==> config.mk <==
export PLATFORM = ihp-sg13g2
export DESIGN_NAME = spi_master_mc
export DESIGN_NICKNAME = d
export VERILOG_FILES = /design/src/rtl/spi_pkg.sv /design/src/rtl/spi_clk_div.sv /design/src/rtl/spi_master_mc.sv
export SDC_FILE = /design/constraint.sdc
export NUM_CORES = 1
export LEC_CHECK = 0
export BUFFER_PORTS_ARGS = -buffer_cell sg13g2_buf_2
export CORE_ASPECT_RATIO = 2
export CORE_MARGIN = 20
export CORE_UTILIZATION = 59
export DETAILED_ROUTE_END_ITERATION = 8
export PLACE_DENSITY = 0.82
export SYNTH_ARGS = -nofsm -noshare
export SYNTH_HDL_FRONTEND = slang
export SYNTH_SLANG_ARGS = --single-unit
==> constraint.sdc <==
create_clock -name clk_i -period 2.6 [get_ports clk_i]
set_clock_uncertainty 0.15 [all_clocks]
set_input_delay 0.13 -clock clk_i [delete_from_list [all_inputs] [get_ports clk_i]]
set_output_delay 0.13 -clock clk_i [all_outputs]
set_load 0.01 [all_outputs]
==> src/rtl/spi_pkg.sv <==
// spi_pkg: shared types for the multi-channel SPI master
package spi_pkg;
  typedef enum logic [1:0] {IDLE, LEAD, XFER, TRAIL} spi_state_e;
  typedef struct packed {
    logic cpol;
    logic cpha;
    logic lsb_first;
  } spi_mode_t;
endpackage

==> src/rtl/spi_clk_div.sv <==
// spi_clk_div: half-period tick generator, reloaded with the latched divisor on every start
module spi_clk_div #(
  parameter int DVSR_W = 16
) (
  input  logic              clk_i,
  input  logic              rst_ni,
  input  logic              start_i,
  input  logic              en_i,
  input  logic [DVSR_W-1:0] dvsr_i,
  output logic              tick_o
);
  logic [DVSR_W-1:0] d_q, cnt_q, d_eff;
  assign d_eff = (dvsr_i == '0) ? DVSR_W'(1) : dvsr_i;
  assign tick_o = en_i && cnt_q == '0;
  always_ff @(posedge clk_i or negedge rst_ni)
    if (!rst_ni) begin
      d_q <= DVSR_W'(1);
      cnt_q <= '0;
    end else if (start_i) begin
      d_q <= d_eff;
      cnt_q <= d_eff - 1'b1;
    end else if (tick_o) cnt_q <= d_q - 1'b1;
    else if (en_i) cnt_q <= cnt_q - 1'b1;
endmodule

==> src/rtl/spi_master_mc.sv <==
// spi_master_mc: multi-slave SPI master with per-transfer mode, divisor, bit order and target
module spi_master_mc
  import spi_pkg::*;
#(
  parameter int DATA_W = 8,
  parameter int NUM_SS = 4,
  parameter int DVSR_W = 16,
  parameter int SEL_W  = (NUM_SS > 1) ? $clog2(NUM_SS) : 1
) (
  input  logic              clk_i,
  input  logic              rst_ni,
  input  logic              start_i,
  input  logic [DATA_W-1:0] din_i,
  input  logic [SEL_W-1:0]  ss_sel_i,
  input  logic [DVSR_W-1:0] dvsr_i,
  input  logic              cpol_i,
  input  logic              cpha_i,
  input  logic              lsb_first_i,
  input  logic              miso_i,
  output logic              sclk_o,
  output logic              mosi_o,
  output logic [NUM_SS-1:0] ss_no,
  output logic [DATA_W-1:0] dout_o,
  output logic              ready_o,
  output logic              spi_done_tick_o
);
  localparam int K_W = $clog2(2 * DATA_W);
  localparam logic [K_W-1:0] K_LAST = K_W'(2 * DATA_W - 1);
  spi_state_e state_q, state_d;
  spi_mode_t mode_q;
  logic [K_W-1:0] k_q, k_nx;
  logic [DATA_W-1:0] tx_q, rx_q, tx_src, tx_shift;
  logic [NUM_SS-1:0] sel_hot;
  logic tick, accept, lsb, tx_bit, step, drive, sample;

  spi_clk_div #(.DVSR_W(DVSR_W)) u_div (
    .clk_i(clk_i), .rst_ni(rst_ni), .start_i(accept), .en_i(state_q != IDLE),
    .dvsr_i(dvsr_i), .tick_o(tick)
  );

  assign ready_o = state_q == IDLE;
  assign accept = ready_o && start_i;
  // On accept the shifter works on din_i directly so cpha=0 can present its first bit in LEAD
  assign lsb = accept ? lsb_first_i : mode_q.lsb_first;
  assign tx_src = accept ? din_i : tx_q;
  assign tx_bit = lsb ? tx_src[0] : tx_src[DATA_W-1];
  assign tx_shift = lsb ? tx_src >> 1 : tx_src << 1;
  assign k_nx = (state_q == LEAD) ? '0 : k_q + 1'b1;
  assign step = tick && state_d == XFER;
  assign sample = step && k_nx[0] == mode_q.cpha;
  assign drive = step && k_nx[0] != mode_q.cpha && k_nx != K_LAST;

  always_comb begin
    sel_hot = '0;
    for (int i = 0; i < NUM_SS; i++) sel_hot[i] = ss_sel_i == SEL_W'(i);
  end

  always_comb begin
    state_d = state_q;
    if (accept) state_d = LEAD;
    else if (tick) state_d = (state_q == LEAD) ? XFER : (state_q == XFER && k_q != K_LAST) ? XFER : (state_q == XFER) ? TRAIL : IDLE;
  end

  always_ff @(posedge clk_i or negedge rst_ni)
    if (!rst_ni) state_q <= IDLE;
    else state_q <= state_d;

  always_ff @(posedge clk_i or negedge rst_ni)
    if (!rst_ni) begin
      mode_q <= '0;
      k_q <= '0;
      tx_q <= '0;
      rx_q <= '0;
      sclk_o <= 1'b0;
      mosi_o <= 1'b0;
      ss_no <= '1;
      dout_o <= '0;
      spi_done_tick_o <= 1'b0;
    end else begin
      spi_done_tick_o <= tick && state_q == TRAIL;
      if (accept) begin
        mode_q <= {cpol_i, cpha_i, lsb_first_i};
        ss_no <= ~sel_hot;
        sclk_o <= cpol_i;
        tx_q <= cpha_i ? din_i : tx_shift;
        mosi_o <= !cpha_i && tx_bit;
      end else if (state_q == IDLE) sclk_o <= cpol_i;
      else if (tick) begin
        k_q <= k_nx;
        sclk_o <= step ? mode_q.cpol ^ ~k_nx[0] : mode_q.cpol;
        if (state_q == TRAIL) begin
          ss_no <= '1;
          mosi_o <= 1'b0;
          dout_o <= rx_q;
        end
        if (drive) begin
          mosi_o <= tx_bit;
          tx_q <= tx_shift;
        end
        if (sample) rx_q <= lsb ? {miso_i, rx_q[DATA_W-1:1]} : {rx_q[DATA_W-2:0], miso_i};
      end
    end
endmodule
* Yosys cells after proc, flatten, opt, wreduce, memory -nomap -nowiden
Index checks and enable logic that the tools add are counted.
** Operators by class
- Add/sub/neg operators :: 4
- Reductions and logical operators :: 27
- Multiplexer cells :: 33
- Equal/unequal tests :: 12
- Bitwise operators :: 5
** Operators by type and width (count)
- 2-to-1 mux 16 bit :: 4
- 2-to-1 mux 8 bit :: 8
- subtractor 16 x 1 -> 16 bit, second input constant :: 3
- logical NOT 16 bit :: 2
- 2-to-1 mux 4 bit :: 5
- AND reduction 3 bit :: 4
- 2-to-1 mux 1 bit :: 11
- equality test 2 bit, second input constant :: 5
- 2-to-1 mux 2 bit :: 5
- logical AND 1 bit :: 9
- nonzero test 3 bit :: 3
- inequality test 4 bit, second input constant :: 2
- AND reduction 4 bit :: 2
- nonzero test 2 bit :: 4
- adder 4 x 1 -> 4 bit, second input constant :: 1
- equality test 2 x 1 -> 1 bit, second input constant :: 2
- logical NOT 2 bit :: 2
- NOT 4 bit :: 1
- NOT 1 bit :: 3
- inequality test 2 x 1 -> 1 bit, second input constant :: 1
- equality test 1 bit :: 1
- logical NOT 1 bit :: 1
- inequality test 1 bit :: 1
- XOR 1 bit :: 1
** Storage, ports and cells
- Bits of input ports :: 33
- Output and inout bits :: 16
- Bits in registers :: 72
- Word-level logic and storage cells :: 95

* Longest topological paths before layout
Gate-level depths: netlist of the first run.
- Word-level depth :: 14
- Depth in mapped cells :: 15
- Depth with buffers taken out :: 11

* Cells and area by module
Synthesis of the first run repeated with hierarchy kept, for this count alone.
** Second synthesis, totals
- Cell total of the unflattened synthesis :: 489
- Area, all modules :: 7864.8 µm²
** By module, submodules not included
- spi_master_mc :: sequential area each 1959.6 µm², times used 1, cells an instance 226, area each 4047.6 µm²
- spi_clk_div :: sequential area each 1567.6 µm², times used 1, cells an instance 263, area each 3817.2 µm²

* Worst setup path before layout of the first run
OpenSTA, ideal clock, no wires.
- Path kind :: flip-flop to flip-flop
- From :: register state_q[0]
- To :: register u_div.cnt_q[15]
- Cell stages (with the launch flop) :: 15
- Arrival :: 1.870 ns
- Setup slack :: 0.461 ns
- Data required time :: 2.331 ns
- Clock period less this slack :: 2.139 ns
- Path through :: dfrbpq_1 -> buf_8 -> or2_1 -> buf_4 -> and2_1 -> buf_2 -> and2_1 -> buf_2 -> a221oi_1 -> nand4_1 -> buf_4 -> nor4_2 -> nand3_1 -> mux2_1 -> a21o_1
** On the way
- Cells in the longest elaborated chain, start to end :: 4
- Elaborated cells between the ends (all ways) :: 7
- Those cells by class :: mux (2); reduce/logical (5)
** RTL lines
- start, declared :: line spi_master_mc.sv:29 : spi_state_e state_q, state_d;
- start signal, assigned :: line spi_master_mc.sv:66 : else state_q <= state_d;
- nonzero test 2 bit :: line spi_master_mc.sv:37 : .clk_i(clk_i), .rst_ni(rst_ni), .start_i(accept), .en_i(state_q != IDLE),
- logical AND 1 bit :: line spi_clk_div.sv:14 : assign tick_o = en_i && cnt_q == '0;
- 2-to-1 mux 16 bit :: line spi_clk_div.sv:22 : end else if (tick_o) cnt_q <= d_q - 1'b1;
- 2-to-1 mux 16 bit :: line spi_clk_div.sv:19 : end else if (start_i) begin
- end signal, assigned :: line spi_clk_div.sv:21 : cnt_q <= d_eff - 1'b1;
- end signal, assigned :: line spi_clk_div.sv:22
- end signal, assigned :: line spi_clk_div.sv:23 : else if (en_i) cnt_q <= cnt_q - 1'b1;
- end, declared :: line spi_clk_div.sv:12 : logic [DVSR_W-1:0] d_q, cnt_q, d_eff;
Parallel ways exist; a longest one is shown, timed or not.
A chain may end at the register's enable or synchronous reset.

* Final worst setup path of the first run
- From :: register state_q[0]
- To :: register u_div.cnt_q[9]
Same word-level chain as after synthesis.

==> results of run 1 <==
-- metrics by stage --
| step | cells | hold slack [ns] | setup slack [ns] | utilization | cell area [um2] |
|---|---|---|---|---|---|
| floorplan | 427 | 0.0770 | 0.461 | - | 7270 |
| global placement | 484 | 0.126 | 0.264 | 0.651 | 7700 |
| detailed placement | 484 | 0.136 | 0.170 | 0.651 | 7700 |
| CTS | 541 | 0.00431 | 0.148 | 0.762 | 9020 |
| global route | 541 | 0.0271 | 0.0224 | 0.762 | 9020 |
| finish | 541 | 0.0253 | 0.137 | 0.762 | 9020 |
-- critical path, cell delays in order, from the launching register on --
cell	delay (ns)
dfrbpq_1	0.25
or2_1	0.23
inv_8	0.04
buf_1	0.15
a21oi_1	0.11
o21ai_1	0.08
a221oi_1	0.29
nand4_1	0.30
buf_1	0.19
nor4_2	0.25
nor2_1	0.08
o21ai_1	0.10
nand4_1	0.12
-- logic make-up after synthesis --
| family | Yosys count | synth area share |
|---|---|---|
| AO/OA/AOI/OAI | 110 | 0.150 |
| XOR/XNOR | 12 | 0.0240 |
| buffers and inverters | 45 | 0.0522 |
| flip-flops | 72 | 0.485 |
| multiplexers | 45 | 0.115 |
| AND/OR/NAND/NOR | 143 | 0.173 |
-- power by group --
part,total (W),switching [W],internal [W]
sequential,0.00151,0.0000120,0.00150
clock,0.00130,0.000371,0.000928
combinational,0.000140,0.0000726,0.0000672
-- layer usage --
layer | vias to the layer above | global-route usage | share of wire
Metal2 | 1660 | 0.271 | 0.56
Metal1 | 1794 | - | -
Metal5 | - | 0 | 0
Metal4 | 0 | 0.0129 | 0.10
Metal3 | 208 | 0.104 | 0.33
-- state kept, by name, indices dropped and copies added, names as in the netlist --
name,cells
mode_q,3
u_div.d_q,16
mosi_o,1
sclk_o,1
tx_q,8
state_q,2
k_q,4
rx_q,8
dout_o,8
ss_no,4
u_div.cnt_q,16
spi_done_tick_o,1
-- cell usage in the layout, fill, tap and decap left out, types with 6 or more instances in the layout --
master         count
buf_1             37
o21ai_1           46
nor4_1             7
and2_1             6
nand2b_1          10
a21oi_1           34
a221oi_1           8
dlygate4sd3_1     32
nor2_1            31
dfrbpq_1          72
a22oi_1           17
buf_2             49
mux2_1            44
nand4_1            6
nand2_1           39
nand3_1           14
nor2b_1            8
xor2_1             7
inv_1             23
buf_16            16
-- final cells by class --
cell class,instances,area (um2),area share
clock buffers,17,749,0.0831
multi-input cells,310,3360,0.373
clock inverters,8,43.5,0.00483
repair buffers,118,1240,0.137
flip-flops and latches,72,3530,0.391
inverters,16,99.8,0.0111
-- final timing paths --
kind	cells after the start	slack [ns]	startpoint	endpoint
min in group asynchronous	2	0.28	rst_ni	u_div.cnt_q[12]$_DFFE_PN0P_
max in group asynchronous	5	1.26	rst_ni	mosi_o$_DFFE_PN0P_
setup reg to reg	12	0.14	state_q[0]$_DFF_PN0_	u_div.cnt_q[9]$_DFFE_PN0P_
hold reg to reg	2	0.14	ss_no[0]$_DFFE_PN1P_	ss_no[0]$_DFFE_PN1P_
setup / recovery	12	0.14	state_q[0]$_DFF_PN0_	u_div.cnt_q[9]$_DFFE_PN0P_
hold / removal	4	0.03	din_i[6]	tx_q[7]$_DFFE_PN0P_
-- repair_timing --
item	CTS	global route
resized for setup	0	1
hold endpoints to repair	36	0
hold buffers	32	0
setup endpoints to repair	0	4
==> results.py, run 1 <==
metrics = {
    "clock_tree": {
        "cts_tree": "done",
        "cts_setup_buffers": 0,
        "clockBufferDepth": 2,
        "clock_latency_ns": 0.29,
        "cts_root_buf": "buf_8",
        "clock_sinks": 72,
        "cts_buffers": 17,
        "clk_pin_slew_ns": 0.03,
        "htree_levels": 4,
    },
    "power_and_ir_drop": {
        "total_leakage_power_nw": 252,
        "totalPowerFinal_w": 0.00295,
        "ir_drop_mv": 8.86,
        "p_per_area_nw_per_um2": 327,
    },
    "synthesis": {
        "synth_top_area_cell": "dfrbpq_1",
        "netlist_instances": 427,
        "avgSynthCellArea_um2": 17.0,
        "syn_area_um2": 7270,
        "synth_common_cells": "72 x dfrbpq_1, 46 x o21ai_1, 44 x mux2_1, 40 x nand2_1, 34 x a21oi_1",
        "synth_fp_nets": 460,
        "ys_seq_area_frac": 0.485,
        "synthFlopType": "dfrbpq_1",
        "yosys_warnings": 1,
        "synth_top_area_share": 0.485,
        "yosysUniqueCellTypes": 32,
        "synth_seq_cells": 72,
        "yosysMostFrequentCell": "dfrbpq_1",
        "yosys-top-cells-area": "dfrbpq_1 49%, mux2_1 11%, o21ai_1 5.7%, a21oi_1 4.2%, nand2_1 4.0%",
    },
    "drt": {
        "dr.pass1.iters": 4,
        "dr_total_vias": 3662,
        "drc": 0,
        "wl_metal4_um": 1520,
        "ant_nets": 0,
        "drt_iter0_drc": 281,
        "route.metal3.wl_um": 5050,
        "wl_metal2_um": 8510,
        "avgViaCountPerCell": 6.77,
        "wirelength_um": 15100,
        "routedWlPerCell_um": 27.9,
    },
    "setup_path": {
        "cp.required_ns": 2.61,
        "worstSetupPathType": "reg -> reg",
        "start_kind": "flop",
        "end_kind": "flop",
        "crit_fanout": 8,
        "arrival_ns": 2.47,
    },
    "floorplanning": {
        "num_rows": 40,
        "taps": 0,
        "start_util": 0.614,
        "core-area_um2": 11800,
        "die_area_um2": 23300,
        "die_x_um": 118,
        "io_pins": 49,
        "die_h_um": 197,
    },
    "grt": {
        "grt_max_degree": 17,
        "antenna_found_initial": 0,
        "overflow": 0,
        "grt_pass1_wl_um": 23200,
        "grt_pass1_vias": 3387,
        "grt_use_total": 0.0912,
    },
    "timing": {
        "layout_min_cycle_time_ns": 2.46,
        "fin_tns_setup_ns": 0,
        "tightest_slew_ns": 0.478,
        "final_max_slew_viol_count": 0,
        "timing.fmax_mhz": 406,
        "setup_viol": 0,
        "fanout_violations": 1,
        "rsz0062_at_grt": "no",
        "relSlewSlack": 0.809,
        "hold_viol": 0,
        "period_share": 0.947,
    },
    "placed_design": {
        "post-dp-hpwl_um": 11000,
        "gp_congestion": 0.514,
        "io_buffers": 48,
    },
    "run_status": {
        "status": "finished with violations",
        "violations": "fanout limit",
    },
    "cells_and_area": {
        "final_layout_size_suffix_gt1_frac": 0.133,
        "nFillCells": 478,
        "finalNetCount": 568,
        "diodes": 0,
        "syn2layout_area_growth_pct": 24.1,
    },
    "hold_path": {
        "hold_path_class": "in -> reg",
    },
    "run": {
        "drv_cap": 0,
    },
}
Note: power is estimated with default switching activity, not from simulation.
==> inputs of run 2 (changes only) <==
CELL_PAD_IN_SITES_DETAIL_PLACEMENT = 1   (was default)
CELL_PAD_IN_SITES_GLOBAL_PLACEMENT = 2   (was default)
CORE_UTILIZATION = 40   (was 59)
PLACE_DENSITY = default   (was 0.82)
PLACE_DENSITY_LB_ADDON = 0.1   (was default)
==> run 2 against run 1 <==
Effect of this change: the run still ends with fanout limit unresolved; fmax is 3.3% higher; sequential power hardly changed; flip-flop and latch count stayed put; combinational power is 4% higher; largest cell class unchanged; critical path type unchanged.
==> results.py, run 2 (synthesis gave the netlist of run 1 again) <==
metrics = {
    "run_status": {
        "status": "finished with violations",
        "violations": "fanout limit",
    },
    "clock_tree": {
        "clock_sinks": 72,
        "clockBufferDepth": 2,
        "clock_latency_ns": 0.30,
        "cts_buffers": 17,
        "htree_levels": 4,
        "cts_tree": "done",
        "cts_root_buf": "buf_8",
        "clk_pin_slew_ns": 0.03,
    },
    "grt": {
        "grt_pass1_vias": 3663,
        "grt_max_degree": 17,
        "grt_use_total": 0.0770,
        "antenna_found_initial": 0,
        "overflow": 0,
        "grt_pass1_wl_um": 26200,
    },
    "setup_path": {
        "arrival_ns": 2.42,
        "reg2regPathDepth": 13,
        "crit_fanout": 8,
        "start_kind": "flop",
        "worstSetupPathType": "reg -> reg",
        "r2r-end": "u_div.cnt_q[10]$_DFFE_PN0P_",
        "r2r_slack_ns": 0.22,
        "r2r-start": "state_q[1]$_DFF_PN0_",
        "end_kind": "flop",
        "cp.required_ns": 2.63,
    },
    "run": {
        "drv_cap": 0,
    },
    "cells_and_area": {
        "final_cells": 554,
        "layout_common_cells": "72 x dfrbpq_1, 50 x buf_2, 47 x buf_1",
        "layout_commonest_cell": "dfrbpq_1",
        "top_regs": "u_div.cnt_q: 16 flops, u_div.d_q: 16 flops",
        "stdcell_area_um2": 9130,
        "syn2layout_area_growth_pct": 25.6,
        "finalNetCount": 581,
        "final_layout_size_suffix_gt1_frac": 0.130,
        "diodes": 0,
    },
    "power_and_ir_drop": {
        "total_leakage_power_nw": 548,
        "combPwrFrac": 0.049,
        "p_int_w": 0.00249,
        "seqPwrFrac": 0.507,
        "p_per_area_nw_per_um2": 326,
        "clockPowerShare": 0.444,
        "ir_drop_mv": 6.10,
        "switchingPower_w": 0.000480,
        "swShare": 0.161,
    },
    "drt": {
        "dr_total_vias": 3556,
        "dr.pass1.iters": 4,
        "routedWlPerCell_um": 30.9,
        "drt_iter0_drc": 172,
        "drc": 0,
        "avgViaCountPerCell": 6.42,
        "wirelength_um": 17100,
        "ant_nets": 0,
    },
    "floorplanning": {
        "num_rows": 49,
        "die_area_um2": 31200,
        "io_pins": 49,
        "die_h_um": 231,
        "die_x_um": 135,
        "taps": 0,
        "core-area_um2": 17600,
        "start_util": 0.413,
    },
    "hold_path": {
        "holdCritStartpoint": "lsb_first_i",
        "min_to": "mode_q[0]$_DFFE_PN0P_",
        "hold_path_depth": 3,
        "hold_path_class": "in -> reg",
    },
    "timing": {
        "rsz0062_at_grt": "no",
        "layout_min_cycle_time_ns": 2.38,
        "tightest_slew_ns": 0.446,
        "period_share": 0.917,
        "fin_tns_setup_ns": 0,
        "timing.fmax_mhz": 419,
        "hold_viol": 0,
        "relSlewSlack": 0.822,
        "fanout_violations": 1,
        "final_max_slew_viol_count": 0,
        "setup_viol": 0,
    },
    "placed_design": {
        "post-dp-hpwl_um": 13200,
        "dp_cells": 493,
        "placed_area_um2": 7770,
        "gp_congestion": 0.501,
        "io_buffers": 48,
    },
}
run 2: cell count changes in the layout (fill, tap and decap cells not counted):
| cell | change |
|---|---|
| nand2_1 | +1 |
| nand2_2 | -1 |
| dlygate4sd3_1 | +2 |
| buf_1 | +10 |
| buf_2 | +1 |
run 2: power groups by stage:
| stage | clock network, W | logic, W | registers, W |
|---|---|---|---|
| global placement | 0 | 0.000116 | 0.00152 |
| finish | 0.00132 | 0.000146 | 0.00151 |
| floorplan | 0 | 0.0000557 | 0.00152 |
| CTS | 0.00134 | 0.000146 | 0.00151 |
| detailed placement | 0 | 0.000117 | 0.00152 |
| global route | 0.00140 | 0.000160 | 0.00151 |
run 2: repair_timing:
item / in CTS / in global routing
endpoints found under the setup margin: 0 / 1
setup buffers: 0 / 2
hold buffers: 34 / 0
gates resized for setup: 0 / 0
hold endpoints to repair: 35 / 0
run 2: area by class of cell:
type / instances / area [um2]
clock inverters: 8 / 43.5
multi-input cells: 310 / 3360
inverters: 16 / 99.8
fillers: 1152 / 8470
flip-flops and latches: 72 / 3530
repair buffers: 131 / 1350
clock buffers: 17 / 749
run 2: worst max-delay path: stages, from the launching register on:
cell	delay, ns
dfrbpq_1	0.23
or2_1	0.24
inv_8	0.04
buf_1	0.14
nand2_1	0.18
and2_1	0.14
a21oi_1	0.17
nand4_1	0.25
buf_1	0.18
nor3_2	0.19
buf_1	0.15
a21oi_1	0.07
a21oi_1	0.08
o21ai_1	0.06
run 2: worst max path at each step:
| stage | startpoint | cells after the start | endpoint | slack (ns) |
|---|---|---|---|---|
| 4_1_cts | state_q[1]$_DFF_PN0_ | 12 | u_div.cnt_q[8]$_DFFE_PN0P_ | 0.19 |
| 3_5_place_dp | state_q[1]$_DFF_PN0_ | 11 | u_div.cnt_q[15]$_DFFE_PN0P_ | 0.20 |
| 6_report | state_q[1]$_DFF_PN0_ | 13 | u_div.cnt_q[10]$_DFFE_PN0P_ | 0.22 |
| 3_3_place_gp | state_q[0]$_DFF_PN0_ | 13 | u_div.cnt_q[9]$_DFFE_PN0P_ | 0.27 |
| 2_1_floorplan | state_q[0]$_DFF_PN0_ | 14 | u_div.cnt_q[15]$_DFFE_PN0P_ | 0.46 |
| 5_1_grt | state_q[1]$_DFF_PN0_ | 12 | u_div.cnt_q[8]$_DFFE_PN0P_ | 0.06 |
run 2: stage by stage:
stage	total power [W]	utilization	setup slack, ns	hold slack [ns]
finish	0.00297	0.519	0.216	0.0521
global route	0.00307	0.519	0.0599	0.0186
CTS	0.00300	0.518	0.186	0.0394
detailed placement	0.00164	0.441	0.199	0.137
global placement	0.00164	0.441	0.266	0.136
floorplan	0.00157	-	0.461	0.0770
run 2: routing by layer:
metal   track usage  vias up  wire [um]
Metal1            -     1823          -
Metal2        0.230     1680      10800
Metal3       0.0918       53       5900
Metal4            0        0        393
Metal5            0        -          0
